File: src/rtl/dram_arb_pkg.sv
// Shared types and constants for the DRAM block-read port arbiter.
package dram_arb_pkg;

    typedef enum logic [1:0] {IDLE, ISSUE, BURST, RELEASE} state_t;

    localparam int REQ_IC = 0;
    localparam int REQ_DC = 1;
    localparam int NREQ   = 2;

endpackage

File: src/rtl/rr_arb2.sv
// Two-way round-robin pick: on a tie the requester that was not served last wins.
module rr_arb2
    import dram_arb_pkg::*;
(
    input  logic [NREQ-1:0] req,
    input  logic            last,
    output logic [NREQ-1:0] gnt
);

    // last is the index of the previous owner (0 = I-cache, 1 = D-cache)
    always_comb begin
        gnt = req;
        if (req[REQ_IC] && req[REQ_DC]) begin
            gnt = '0;
            if (last) begin
                gnt[REQ_IC] = 1'b1;
            end else begin
                gnt[REQ_DC] = 1'b1;
            end
        end
    end

endmodule

File: src/rtl/dram_rd_arbiter.sv
// Shares the DRAM block-read port between the I-cache and D-cache refill engines,
// issuing a one-cycle request pulse and steering the returned beats to the owner.
module dram_rd_arbiter
    import dram_arb_pkg::*;
#(
    parameter int BLOCK_WIDTH = 8,
    parameter int TIMEOUT     = 64,
    parameter int AW          = 32
) (
    input  logic          clock,
    input  logic          rst,

    input  logic          ic_rd_req,
    input  logic [AW-1:0] ic_rd_address,
    output logic          ic_rd_vld,
    output logic [31:0]   ic_rd_data,
    output logic          ic_rd_done,
    output logic          ic_rd_err,

    input  logic          dc_rd_req,
    input  logic [AW-1:0] dc_rd_address,
    output logic          dc_rd_vld,
    output logic [31:0]   dc_rd_data,
    output logic          dc_rd_done,
    output logic          dc_rd_err,

    output logic          dram_rd_req,
    output logic [AW-1:0] dram_rd_address,
    input  logic          dram_rd_vld,
    input  logic [31:0]   dram_rd_data,

    output logic          busy,
    output logic [1:0]    grant
);

    localparam int BEAT_W = $clog2(BLOCK_WIDTH);
    localparam int TMO_W  = $clog2(TIMEOUT);
    localparam logic [BEAT_W-1:0] BEAT_LAST = BEAT_W'(BLOCK_WIDTH - 1);
    localparam logic [TMO_W-1:0]  TMO_LAST  = TMO_W'(TIMEOUT - 1);
    localparam logic [AW-1:0]     ADDR_MASK = ~AW'(BLOCK_WIDTH - 1);

    state_t              state;
    state_t              state_nxt;
    logic [NREQ-1:0]     req;
    logic [NREQ-1:0]     pick;
    logic [AW-1:0]       sel_addr;
    logic                last_dc;
    logic                ok;
    logic [BEAT_W-1:0]   beat_cnt;
    logic [TMO_W-1:0]    tmo_cnt;
    logic                in_burst;
    logic                in_release;

    assign req      = {dc_rd_req, ic_rd_req};
    assign sel_addr = pick[REQ_DC] ? dc_rd_address : ic_rd_address;

    rr_arb2 u_rr (
        .req  (req),
        .last (last_dc),
        .gnt  (pick)
    );

    always_ff @(posedge clock or negedge rst) begin
        if (!rst) begin
            state <= IDLE;
        end else begin
            state <= state_nxt;
        end
    end

    always_comb begin
        state_nxt = state;
        case (state)
            IDLE:    if (|req) state_nxt = ISSUE;
            ISSUE:   state_nxt = BURST;
            BURST: begin
                if (dram_rd_vld ? (beat_cnt == BEAT_LAST) : (tmo_cnt == TMO_LAST)) begin
                    state_nxt = RELEASE;
                end
            end
            RELEASE: state_nxt = IDLE;
            default: state_nxt = IDLE;
        endcase
    end

    // The request pulse is registered from ISSUE so the controller always sees a clean 0->1 edge
    always_ff @(posedge clock or negedge rst) begin
        if (!rst) begin
            grant           <= '0;
            last_dc         <= 1'b1;
            ok              <= 1'b0;
            dram_rd_req     <= 1'b0;
            dram_rd_address <= '0;
            beat_cnt        <= '0;
            tmo_cnt         <= '0;
        end else begin
            dram_rd_req <= (state == ISSUE);
            case (state)
                IDLE: begin
                    if (|req) begin
                        grant           <= pick;
                        dram_rd_address <= sel_addr & ADDR_MASK;
                    end
                end
                ISSUE: begin
                    beat_cnt <= '0;
                    tmo_cnt  <= '0;
                end
                BURST: begin
                    if (dram_rd_vld) begin
                        beat_cnt <= beat_cnt + 1'b1;
                        tmo_cnt  <= '0;
                        ok       <= (beat_cnt == BEAT_LAST);
                    end else if (tmo_cnt == TMO_LAST) begin
                        ok <= 1'b0;
                    end else begin
                        tmo_cnt <= tmo_cnt + 1'b1;
                    end
                end
                RELEASE: begin
                    last_dc <= grant[REQ_DC];
                    grant   <= '0;
                end
                default: ;
            endcase
        end
    end

    assign in_burst   = (state == BURST);
    assign in_release = (state == RELEASE);
    assign busy       = (state != IDLE);

    // Beats outside BURST are dropped here; the counters above ignore them too
    assign ic_rd_vld  = dram_rd_vld & grant[REQ_IC] & in_burst;
    assign dc_rd_vld  = dram_rd_vld & grant[REQ_DC] & in_burst;
    assign ic_rd_data = dram_rd_data;
    assign dc_rd_data = dram_rd_data;

    assign ic_rd_done = in_release &  ok & grant[REQ_IC];
    assign dc_rd_done = in_release &  ok & grant[REQ_DC];
    assign ic_rd_err  = in_release & ~ok & grant[REQ_IC];
    assign dc_rd_err  = in_release & ~ok & grant[REQ_DC];

endmodule

File: config.mk
export PLATFORM = asap7
export DESIGN_NAME = dram_rd_arbiter
export DESIGN_NICKNAME = d
export VERILOG_FILES = /design/src/rtl/dram_arb_pkg.sv /design/src/rtl/rr_arb2.sv /design/src/rtl/dram_rd_arbiter.sv
export SDC_FILE = /design/constraint.sdc
export NUM_CORES = 1
export LEC_CHECK = 0
export BUFFER_PORTS_ARGS = -buffer_cell BUFx2_ASAP7_75t_R
export CORE_ASPECT_RATIO = 1.2
export CORE_MARGIN = 2
export CORE_UTILIZATION = 46
export CORNER = TC
export CTS_CLUSTER_DIAMETER = 10
export DETAILED_ROUTE_END_ITERATION = 16
export HOLD_SLACK_MARGIN = 15.0
export PLACE_DENSITY_LB_ADDON = 0.05
export SLEW_MARGIN = 20
export SYNTH_ARGS = -nofsm -noshare
export SYNTH_HDL_FRONTEND = slang
export SYNTH_HIERARCHICAL = 1
export SYNTH_MINIMUM_KEEP_SIZE = 0
export SYNTH_SLANG_ARGS = --single-unit
File: constraint.sdc
# times in ps, capacitances in fF
create_clock -name clock -period 320 [get_ports clock]
set_input_delay 16 -clock clock [delete_from_list [all_inputs] [get_ports clock]]
set_output_delay 16 -clock clock [all_outputs]
set_load 3 [all_outputs]
==> reports/qor.yml, run 1 <==
min_path_type: "primary input to async pin"
design.die.area_sq_um: 188
min_period_ps: 298
rows: 38
wire_per_inst_um: 1.65
skew_ps: 5.00
synth-compound-area-share_pct: 24.0
dp.cells: 514
synthAdderAreaFrac_pct: 0
fin_tns_setup_ps: 0
clk_pin_slew_ps: 41
ys_async_sr_fraction_pct: 100
grt_usage_pct: 6.73
drc_errors: 0
cts_max_level: 2
synth_comb_area_leader: "compound AO/OA/AOI/OAI gates"
worstPathArrival_ps: 339
grt_pass1_vias: 3466
crit_path_max_incr_delay_ps: 61
seq_area_frac_synth_pct: 39.3
io_pins: 207
placed_area_sq_um: 49.8
fill_cells: 540
peakVddDrop_v: 0.00446
status: "finished clean"
synthFlopType: "DFFASRHQNx1"
drv_slew: 0
critPathLaunchType: "register"
period_share_pct: 93.3
finalSetupViolCount: 0
pre_cts_ws_ps: 56.1
routed_wirelength_um: 1070
place_congestion: 0.530
yosys_register_bits: 45
drive_gt1_share_pct: 51.9
grt_pass1_wl_um: 1670
first_iter_violations: 86
clock_path_buffers: 2
synth_area_sq_um: 43.4
worst-endpoint-required_ps: 361
fp.dieW_um: 12.9
diodes: 0
dr.pass1.iters: 3
slowest_stage: "DFFASRHQNx1"
cts_resized: 0
cts.sinks: 45
cp_max_fo: 19
final_area_sq_um: 60.0
avgSynthCellArea_sq_um: 0.119
cts_tree: "built"
max_freq_mhz: 3350
synthSimpleGateAreaFrac_pct: 13.9
register_area_sq_um: 17.1
multi_input_area_sq_um: 16.6
grt_max_degree: 32
path_cells: "INVx1 -> AOI21x1 -> BUFx6f -> NAND2x1 -> OA211x2 -> BUFx2 -> AOI21x1 -> BUFx2"
tightest_slew_ps: 125
vias: 3737
startpoint: "last_dc"
rsz0062_at_grt: "false"
power.density_mw_per_mm2: 17100
hpwl_um: 753
holdWs_ps: 21.0
area_delta_synth_final_pct: 38.1
yosys_warnings: 33
viasPerCell: 5.77
r2r_start: "last_dc"
cts-root-buf: "BUFx2"
overflow: 0
insertion_delay_ps: 56
cts_inserted_buffers: 5
start_util_pct: 48.1
postLayoutSetupSlackWorst_ps: 21.6
netlist_instances: 366
core_sq_um: 90.3
die_y_um: 14.6
crit_type: "register to register"
ant_nets: 0
reg2regPathDepth: 8
layoutNonFillerInstCount: 648
nets: 672
relSlewSlack_pct: 61.0
synth_xor_area_share_pct: 0.369
total_leakage_power_nw: 44.1
hold_violations: 0
cap_violations: 0
endpoint_kind: "register"
port_buffers: 101
synthDistinctLibCells: 30
path summary, 6_finish.rpt:
check / slack, ps / to
worst max-delay path: 22 / dram_rd_address[11]
worst min-delay path: 21 / dram_rd_address[30]
worst max register to register: 22 / dram_rd_address[11]
worst min register to register: 71 / dram_rd_address[4]
max in group asynchronous: 223 / last_dc
min in group clock: 22 / dram_rd_address[24]
where the power goes:
group	internal, mW	switching, mW	total [mW]	leakage [nW]
registers	0.265	0.0591	0.325	7.90
clock network	0.0499	0.0532	0.103	1.13
logic	0.297	0.303	0.600	35.1
routing by layer:
metal	wire length, um	vias up	GRT usage (%)
M3	496	176	13.0
M4	107	118	3.12
M6	4	0	0.455
M2	376	1944	13.5
M7	0	-	0
M1	-	1463	-
M5	87	36	3.24
final cells by class:
| type | count | area share, % |
|---|---|---|
| Multi-Input combinational cell | 159 | 27.7 |
| Tie cell | 48 | 3.50 |
| Timing Repair Buffer | 237 | 29.5 |
| Inverter | 75 | 5.57 |
| Tap cell | 76 | 3.70 |
| Sequential cell | 45 | 28.5 |
| Clock buffer | 8 | 1.53 |
critical path, delay by kind of cell, from the launching register on:
| kind | cells | cell delay, ps |
|---|---|---|
| buffers and inverters | 4 | 102 |
| AND/OR/NAND/NOR | 1 | 12 |
| AO/OA/AOI/OAI | 3 | 101 |
| flip-flops | 1 | 61 |
synth_stat cells, drive strengths merged, types with 2 or more instances:
| master | instances | share of area (%) |
|---|---|---|
| AND2 | 4 | 0.81 |
| AND3 | 3 | 0.60 |
| OR2 | 2 | 0.40 |
| BUF | 85 | 15 |
| NAND2 | 33 | 6.7 |
| NOR2 | 8 | 1.6 |
| OA211 | 34 | 9.1 |
| OR3 | 6 | 1.2 |
| AOI21 | 31 | 8.3 |
| AO21 | 12 | 2.4 |
| INV | 75 | 7.7 |
| OAI21 | 3 | 0.81 |
| OA21 | 6 | 1.4 |
| OR4 | 7 | 1.7 |
| DFFASRHQN | 45 | 39 |
| AO32 | 4 | 1.1 |
cells by family after synthesis:
family,Yosys count
AO/OA/AOI/OAI,92
AND/OR/NAND/NOR,66
buffers and inverters,160
other,2
XOR/XNOR,1
flip-flops,45
cell usage in the layout (no fill, tap or decap), drive strengths merged:
| master | Yosys | layout |
|---|---|---|
| AOI21 | 31 | 31 |
| NOR2 | 8 | 8 |
| OR2 | 2 | 2 |
| OR3 | 6 | 6 |
| AND2 | 4 | 4 |
| TIELO | 1 | 3 |
| XNOR2 | 1 | 1 |
| AND5 | 1 | 1 |
| NAND2 | 33 | 33 |
| OAI22 | 1 | 1 |
| AOI221 | 1 | 1 |
| OR4 | 7 | 7 |
| TIEHI | 1 | 45 |
| AND4 | 1 | 1 |
| AO21 | 12 | 12 |
| INV | 75 | 75 |
| OAI21 | 3 | 3 |
| OA21 | 6 | 6 |
| DFFASRHQN | 45 | 45 |
| AO32 | 4 | 4 |
| NOR3 | 1 | 1 |
| OA211 | 34 | 34 |
| BUF | 85 | 245 |
| AND3 | 3 | 3 |
through the flow:
stage               utilization (%)  power, mW
floorplan                         -      0.707
global placement               55.2      0.809
detailed placement             55.2      0.813
CTS                            64.9       1.02
global route                   66.4       1.07
finish                         66.4       1.03
registers in the layout (all words and copies together) (netlist names):
register and cells:
grant 2, tmo_cnt 6, dram_rd_address 29, dram_rd_req 1, beat_cnt 3, last_dc 1
ok 1, state 2
timing repair:
action	4_1_cts	5_1_grt
hold endpoints to repair	61	9
hold buffers	108	18
setup buffers	0	0
setup endpoints to repair	0	0
(Power assumes the default switching activity.)
==> run 2: changes to the inputs <==
--- a/config.mk
+++ b/config.mk
@@ -7,13 +7,13 @@
 export LEC_CHECK = 0
 export BUFFER_PORTS_ARGS = -buffer_cell BUFx2_ASAP7_75t_R
 export CORE_ASPECT_RATIO = 1.2
-export CORE_MARGIN = 2
 export CORE_UTILIZATION = 46
 export CORNER = TC
 export CTS_CLUSTER_DIAMETER = 10
 export DETAILED_ROUTE_END_ITERATION = 16
 export HOLD_SLACK_MARGIN = 15.0
 export PLACE_DENSITY_LB_ADDON = 0.05
+export SKIP_LAST_GASP = 1
 export SLEW_MARGIN = 20
 export SYNTH_ARGS = -nofsm -noshare
 export SYNTH_HDL_FRONTEND = slang
==> constraint.sdc (replaced) <==
# times in ps, capacitances in fF
create_clock -name clock -period 320 [get_ports clock]
set_input_delay 0 -clock clock [delete_from_list [all_inputs] [get_ports clock]]
set_output_delay 0 -clock clock [all_outputs]
set_load 3 [all_outputs]
==> run 2 against run 1 <==
  * Non-clock buffer count up 93
  * Critical path depth up 1
  * Worst setup slack worse by 14 ps
  * First-iteration DRC count up 60%
  * Count of clock-buffer cells in the layout unchanged
  * Register-to-register slack worse by 14 ps
  * Cell area up 11%
  * Via count up 14%
  * Final cell count up 15%
  * Clock skew up 1.5 ps
  * Combinational power up 4.5%
  * Global-route usage up 1.9 points
  * Critical path type unchanged
  * Critical endpoint is now dram_rd_address[12]
==> reports/qor.yml, run 2 (synthesis results as in run 1) <==
slowest_stage: "DFFASRHQNx1"
total_leakage_power_nw: 50.0  # +13%
nets: 765  # +14%
grt_pass1_vias: 3508  # +1.2%
crit_family: "buffers and inverters"
final_common_cell: "BUFx2"
peakVddDrop_v: 0.00527  # +18%
max_freq_mhz: 3200  # -4.4%
start_util_pct: 46.8  # -1.2 points
place_congestion: 0.506  # -4.5%
holdPathStages: 4
grt_usage_pct: 8.63  # +1.9 points
top_regs: "dram_rd_address x29, tmo_cnt x6, beat_cnt x3"
worstPathArrival_ps: 351  # +12 ps
min_period_ps: 312  # +13.7 ps
r2r_slack_ps: 8  # -14 ps
final_cell_mix: "BUFx2, INVx1, DFFASRHQNx1, TIEHIx1, OA211x2"
r2r_start: "last_dc"
cp_max_fo: 59  # +40
fill_cells: 500  # -7.4%
timing.critical_path.mode_cell: "BUFx2"
power.density_mw_per_mm2: 15900  # -7.5%
dp.cells: 513  # -0.19%
port_buffers: 101  # unchanged
overflow: 0  # unchanged
utilization_pct: 71.7  # +5.3 points
path_buf_inv: 5  # +1
placed_area_sq_um: 49.4  # -0.88%
worst-endpoint-required_ps: 359  # -2 ps
routed_wirelength_um: 1190  # +11%
tightest_slew_ps: 154  # +29.3 ps
cts.sinks: 45  # unchanged
skew_ps: 6.50  # +1.51 ps
period_share_pct: 97.5  # +4.3 points
fp.dieW_um: 10.9  # -16%
crit_path_max_incr_delay_ps: 61  # about the same
critPathLaunchType: "register"
drc_errors: 0  # unchanged
rsz0062_at_grt: "false"
path_cells: "INVx1 -> AOI21x1 -> BUFx6f -> NAND2x1 -> BUFx2 -> OA211x2 -> BUFx2 -> AOI21x1 -> BUFx2"
wire_per_inst_um: 1.59  # -3.6%
cap_violations: 0  # unchanged
crit_type: "register to register"
hpwl_um: 644  # -15%
min_path_type: "primary input to register"
final_area_sq_um: 66.4  # +11%
cts_tree: "built"
cts-root-buf: "BUFx2"
relSlewSlack_pct: 51.8  # -9.2 points
viasPerCell: 5.72  # -0.81%
finalSetupViolCount: 0  # unchanged
reg2regPathDepth: 9  # +1
r2r_end: "dram_rd_address[12]"
drive_gt1_share_pct: 58.6  # +6.7 points
drv_slew: 0  # unchanged
first_iter_violations: 138  # +60%
register_area_sq_um: 17.1  # unchanged
worstHoldStart: "dc_rd_req"
dr.pass1.iters: 6  # +3
hold_violations: 0  # unchanged
vias: 4250  # +14%
regMostFlops: "dram_rd_address"
p_total_mw: 1.05  # +2.6%
io_pins: 207  # unchanged
min_to: "state[0]"
core_sq_um: 92.7  # +2.6%
clock_path_buffers: 2  # unchanged
ant_nets: 0  # unchanged
grt_pass1_wl_um: 1560  # -6.3%
cts_inserted_buffers: 5  # unchanged
fin_tns_setup_ps: 0  # unchanged
status: "finished clean"
endpoint_kind: "register"
multi_input_area_sq_um: 16.6  # unchanged
largest_reg_flops: 29  # unchanged
area_delta_synth_final_pct: 53.1
layoutNonFillerInstCount: 743  # +15%
die_y_um: 12.6  # -14%
design.die.area_sq_um: 137  # -27%
cts_max_level: 2  # unchanged
grt_max_degree: 60  # +88%
diodes: 0  # unchanged
insertion_delay_ps: 56  # about the same
clk_pin_slew_ps: 40  # -2 ps
rows: 39  # +2.6%
run 2: cell types whose count changed in the layout (fill, tap and decap cells not counted):
cell	before	now
BUFx3	5	6
BUFx8	2	0
BUFx2	232	329
BUFx10	1	2
BUFx6f	5	1
run 2: layer usage:
metal  routed length (um)  GRT usage (%)
M3                    621           17.8
M2                    357           17.6
M4                    112           2.25
M7                      0              0
M5                     93           4.47
M6                      0          0.360
run 2: worst max path at each step:
stage	startpoint	endpoint	slack, ps	cells after the start
floorplan	last_dc	dram_rd_address[10]	72	7
detailed placement	state[1]	dram_rd_address[4]	53	3
finish	last_dc	dram_rd_address[12]	8	9
global placement	state[1]	dram_rd_address[4]	53	3
global route	state[1]	dram_rd_address[7]	2	5
CTS	state[1]	dram_rd_address[7]	16	5
run 2: through the flow:
step	setup WS, ps	hold slack (ps)
after global routing	1.66	17.8
after CTS	15.9	-24.6
final	7.85	20.5
after floorplan	72.0	-26.7
after detailed placement	52.8	0.0894
after global placement	52.8	0.0894
run 2: what timing repair did:
item	CTS	global route
resized for setup	0	0
hold endpoints to repair	126	102
hold buffers	107	115
setup buffers	0	0
run 2: power by group:
part	total (mW)	leakage, nW	internal, mW	switching (mW)
combinational	0.627	41.1	0.309	0.318
clock	0.0974	1.02	0.0451	0.0523
sequential	0.330	7.90	0.266	0.0647
run 2: layout make-up:
| class | count | share of cell area [%] |
|---|---|---|
| repair buffers | 330 | 36.4 |
| inverters | 75 | 5.03 |
| well taps | 78 | 3.42 |
| tie cells | 48 | 3.16 |
| multi-input cells | 159 | 25.0 |
| flip-flops and latches | 45 | 25.7 |
| clock buffers | 8 | 1.27 |
run 2: worst min-delay path, stage by stage:
cell and delay [ps]:
BUFx2 13, BUFx2 19, OR3x1 16, OA211x2 23
==> run 3: changes to the inputs <==
--- a/config.mk
+++ b/config.mk
@@ -5,9 +5,10 @@
 export SDC_FILE = /design/constraint.sdc
 export NUM_CORES = 1
 export LEC_CHECK = 0
+export ABC_AREA = 1
 export BUFFER_PORTS_ARGS = -buffer_cell BUFx2_ASAP7_75t_R
 export CORE_ASPECT_RATIO = 1.2
-export CORE_UTILIZATION = 46
+export CORE_UTILIZATION = 45
 export CORNER = TC
 export CTS_CLUSTER_DIAMETER = 10
 export DETAILED_ROUTE_END_ITERATION = 16
==> run 3 against run 2 <==
  * Routed wire length down 18%
  * Critical path depth down 1
  * Sequential share of layout area up 2.1 points
  * Synthesized area down 1.4%
  * Total power down 5.3%
  * Worst setup slack better by 38 ps
  * Global-route usage down 0.85 points
  * Clock power down 18%
==> reports/qor.yml, run 3 <==
status: "finished clean"
synthFlopType: "DFFASRHQNx1"
peakVddDrop_v: 0.00436  # -17%
worst-endpoint-required_ps: 373  # +15 ps
place_congestion: 0.502  # -0.71%
crit_type: "register to register"
cts_inserted_buffers: 5  # unchanged
yosysMostFrequentCell: "BUFx2"
layoutNonFillerInstCount: 680  # -8.5%
regMostFlops: "dram_rd_address"
core_sq_um: 93.3  # +0.61%
nets: 703  # -8.1%
avgSynthCellArea_sq_um: 0.119  # +0.23%
die_y_um: 12.7  # +0.32%
power.density_mw_per_mm2: 16200  # +2.4%
yosys_warnings: 33  # unchanged
fp.dieW_um: 10.9  # +0.31%
port_buffers: 101  # unchanged
crit_path_max_incr_delay_ps: 72  # +10 ps
clk_pin_slew_ps: 39  # about the same
overflow: 0  # unchanged
diodes: 0  # unchanged
pre_cts_ws_ps: 66.1  # +13.3 ps
cap_violations: 0  # unchanged
period_share_pct: 85.7  # -12 points
largest_reg_flops: 29  # unchanged
fin_tns_setup_ps: 0  # unchanged
total_leakage_power_nw: 43.5  # -13%
critPathLaunchType: "register"
finalSetupViolCount: 0  # unchanged
drive_gt1_share_pct: 54.0  # -4.7 points
multi_input_area_sq_um: 17.2  # +3.9%
synthDominantCellAreaShare_pct: 39.9  # +0.56 points
hpwl_um: 624  # -3.1%
utilization_pct: 65.9  # -5.8 points
top_regs: "dram_rd_address x29, tmo_cnt x6, beat_cnt x3"
first_iter_violations: 75  # -46%
slowest_stage: "DFFASRHQNx1"
max_freq_mhz: 3650  # +14%
cts_tree: "built"
synth_area_leaders: "DFFASRHQNx1, BUFx2, AO21x1"
viasPerCell: 5.39  # -5.9%
routed_wirelength_um: 967  # -18%
path_cells: "INVx1 -> AOI21x1 -> BUFx3 -> AND2x2 -> AO21x1 -> BUFx2 -> AO21x1 -> BUFx2"
final_cell_mix: "BUFx2, AO21x1, INVx1, DFFASRHQNx1, TIEHIx1"
cts_setup_buffers: 0  # unchanged
wire_per_inst_um: 1.42  # -11%
cts_max_level: 2  # unchanged
endpoint_kind: "register"
relSlewSlack_pct: 56.6  # +4.8 points
synth_commonest_cells: "BUFx2, AO21x1, DFFASRHQNx1, INVx1, NOR2x1"
tightest_slew_ps: 139  # -15.3 ps
grt_pass1_vias: 3432  # -2.2%
drc_errors: 0  # unchanged
synth_area_leader_cell: "DFFASRHQNx1"
rows: 39  # unchanged
cts.sinks: 45  # unchanged
rsz0062_at_grt: "false"
register_area_sq_um: 17.1  # unchanged
grt_max_degree: 41  # -32%
grt_usage_pct: 7.78  # -0.85 points
cts-root-buf: "BUFx2"
netlist_instances: 360  # -1.6%
worstPathArrival_ps: 328  # -23 ps
yosys_register_bits: 45  # unchanged
postLayoutSetupSlackWorst_ps: 45.8  # +38.0 ps
vias: 3662  # -14%
grt_pass1_wl_um: 1430  # -8.2%
cp_max_fo: 27  # -54%
hold_violations: 0  # unchanged
ant_nets: 0  # unchanged
ys_async_sr_fraction_pct: 100  # unchanged
holdWs_ps: 21.8  # +1.31 ps
min_path_type: "primary input to register"
min_period_ps: 274  # -38.0 ps
dr.pass1.iters: 3  # -3
seq_area_frac_synth_pct: 39.9  # +0.56 points
design.die.area_sq_um: 138  # +0.64%
drv_slew: 0  # unchanged
start_util_pct: 45.9  # -0.94 points
skew_ps: 5.20  # -1.30 ps
area_delta_synth_final_pct: 43.6
final_common_cell: "BUFx2"
fill_cells: 566  # +13%
clock_path_buffers: 2  # unchanged
synth_area_sq_um: 42.8  # -1.4%
io_pins: 207  # unchanged
insertion_delay_ps: 55  # -2 ps
synthDistinctLibCells: 24  # -20%
dp.cells: 510  # -0.58%
[run 3: cell types whose count changed after synthesis, moves of 5 or more]
cell / change
AND2x2: +28
AO21x1: +50
AOI21x1: -23
INVx1: -28
INVx2: +5
NAND2x1: -26
NAND2x2: +5
NOR2x1: +34
OA211x2: -34
OA21x2: -6
OAI21x1: +6
OR4x1: -5
[run 3: metal layers]
layer	global-route usage, %	part of all wire [%]	wire length (um)
M5	3.25	7.2	70
M7	0	0	0
M6	0.315	0	0
M2	14.8	34	326
M3	17.5	51	497
M4	1.89	7.4	72
[run 3: final cells by class]
type	count	share of cell area [%]
Sequential cell	45	27.8
Inverter	51	3.77
Timing Repair Buffer	270	32.3
Tie cell	48	3.42
Multi-Input combinational cell	181	28.1
Tap cell	78	3.70
Clock buffer	7	0.997
[run 3: path summary, 6_finish.rpt]
path / to / depth (start not counted) / startpoint / slack [ps]
worst min-delay path: state[0] / 6 / dc_rd_req / 22
max in group asynchronous: last_dc / 5 / rst / 226
worst min register to register: beat_cnt[1] / 1 / beat_cnt[1] / 58
worst max-delay path: dram_rd_address[16] / 8 / last_dc / 46
worst max register to register: dram_rd_address[16] / 8 / last_dc / 46
min in group asynchronous: dram_rd_address[17] / 6 / rst / 23
[run 3: power breakdown]
group	total, mW	internal (mW)	switching [mW]
clock	0.0797	0.0295	0.0501
combinational	0.601	0.289	0.313
sequential	0.317	0.255	0.0616
[run 3: worst max-delay path: cells and delay by family (launching register included)]
kind | cells | cell delay (ps)
simple gates | 1 | 33
buf+inv | 4 | 102
compound gates | 3 | 63
flops | 1 | 72
[run 3: kinds of logic after synthesis]
logic type	synth area share, %
other	0.204
AO/OA/AOI/OAI	18.4
flip-flops	39.9
buffers and inverters	19.6
XOR/XNOR	1.12
AND/OR/NAND/NOR	20.8
[run 3: stage by stage]
stage / area [sq um] / power, mW
floorplan: 44.8 / 0.721
CTS: 57.2 / 0.962
finish: 61.4 / 0.998
global route: 61.4 / 1.04
global placement: 48.9 / 0.799
detailed placement: 48.9 / 0.802
[run 3: timing repair]
| item | in CTS | in global routing |
|---|---|---|
| hold endpoints to repair | 136 | 72 |
| gates resized for setup | 0 | 0 |
| hold buffers | 105 | 58 |
| endpoints found under the setup margin | 0 | 0 |
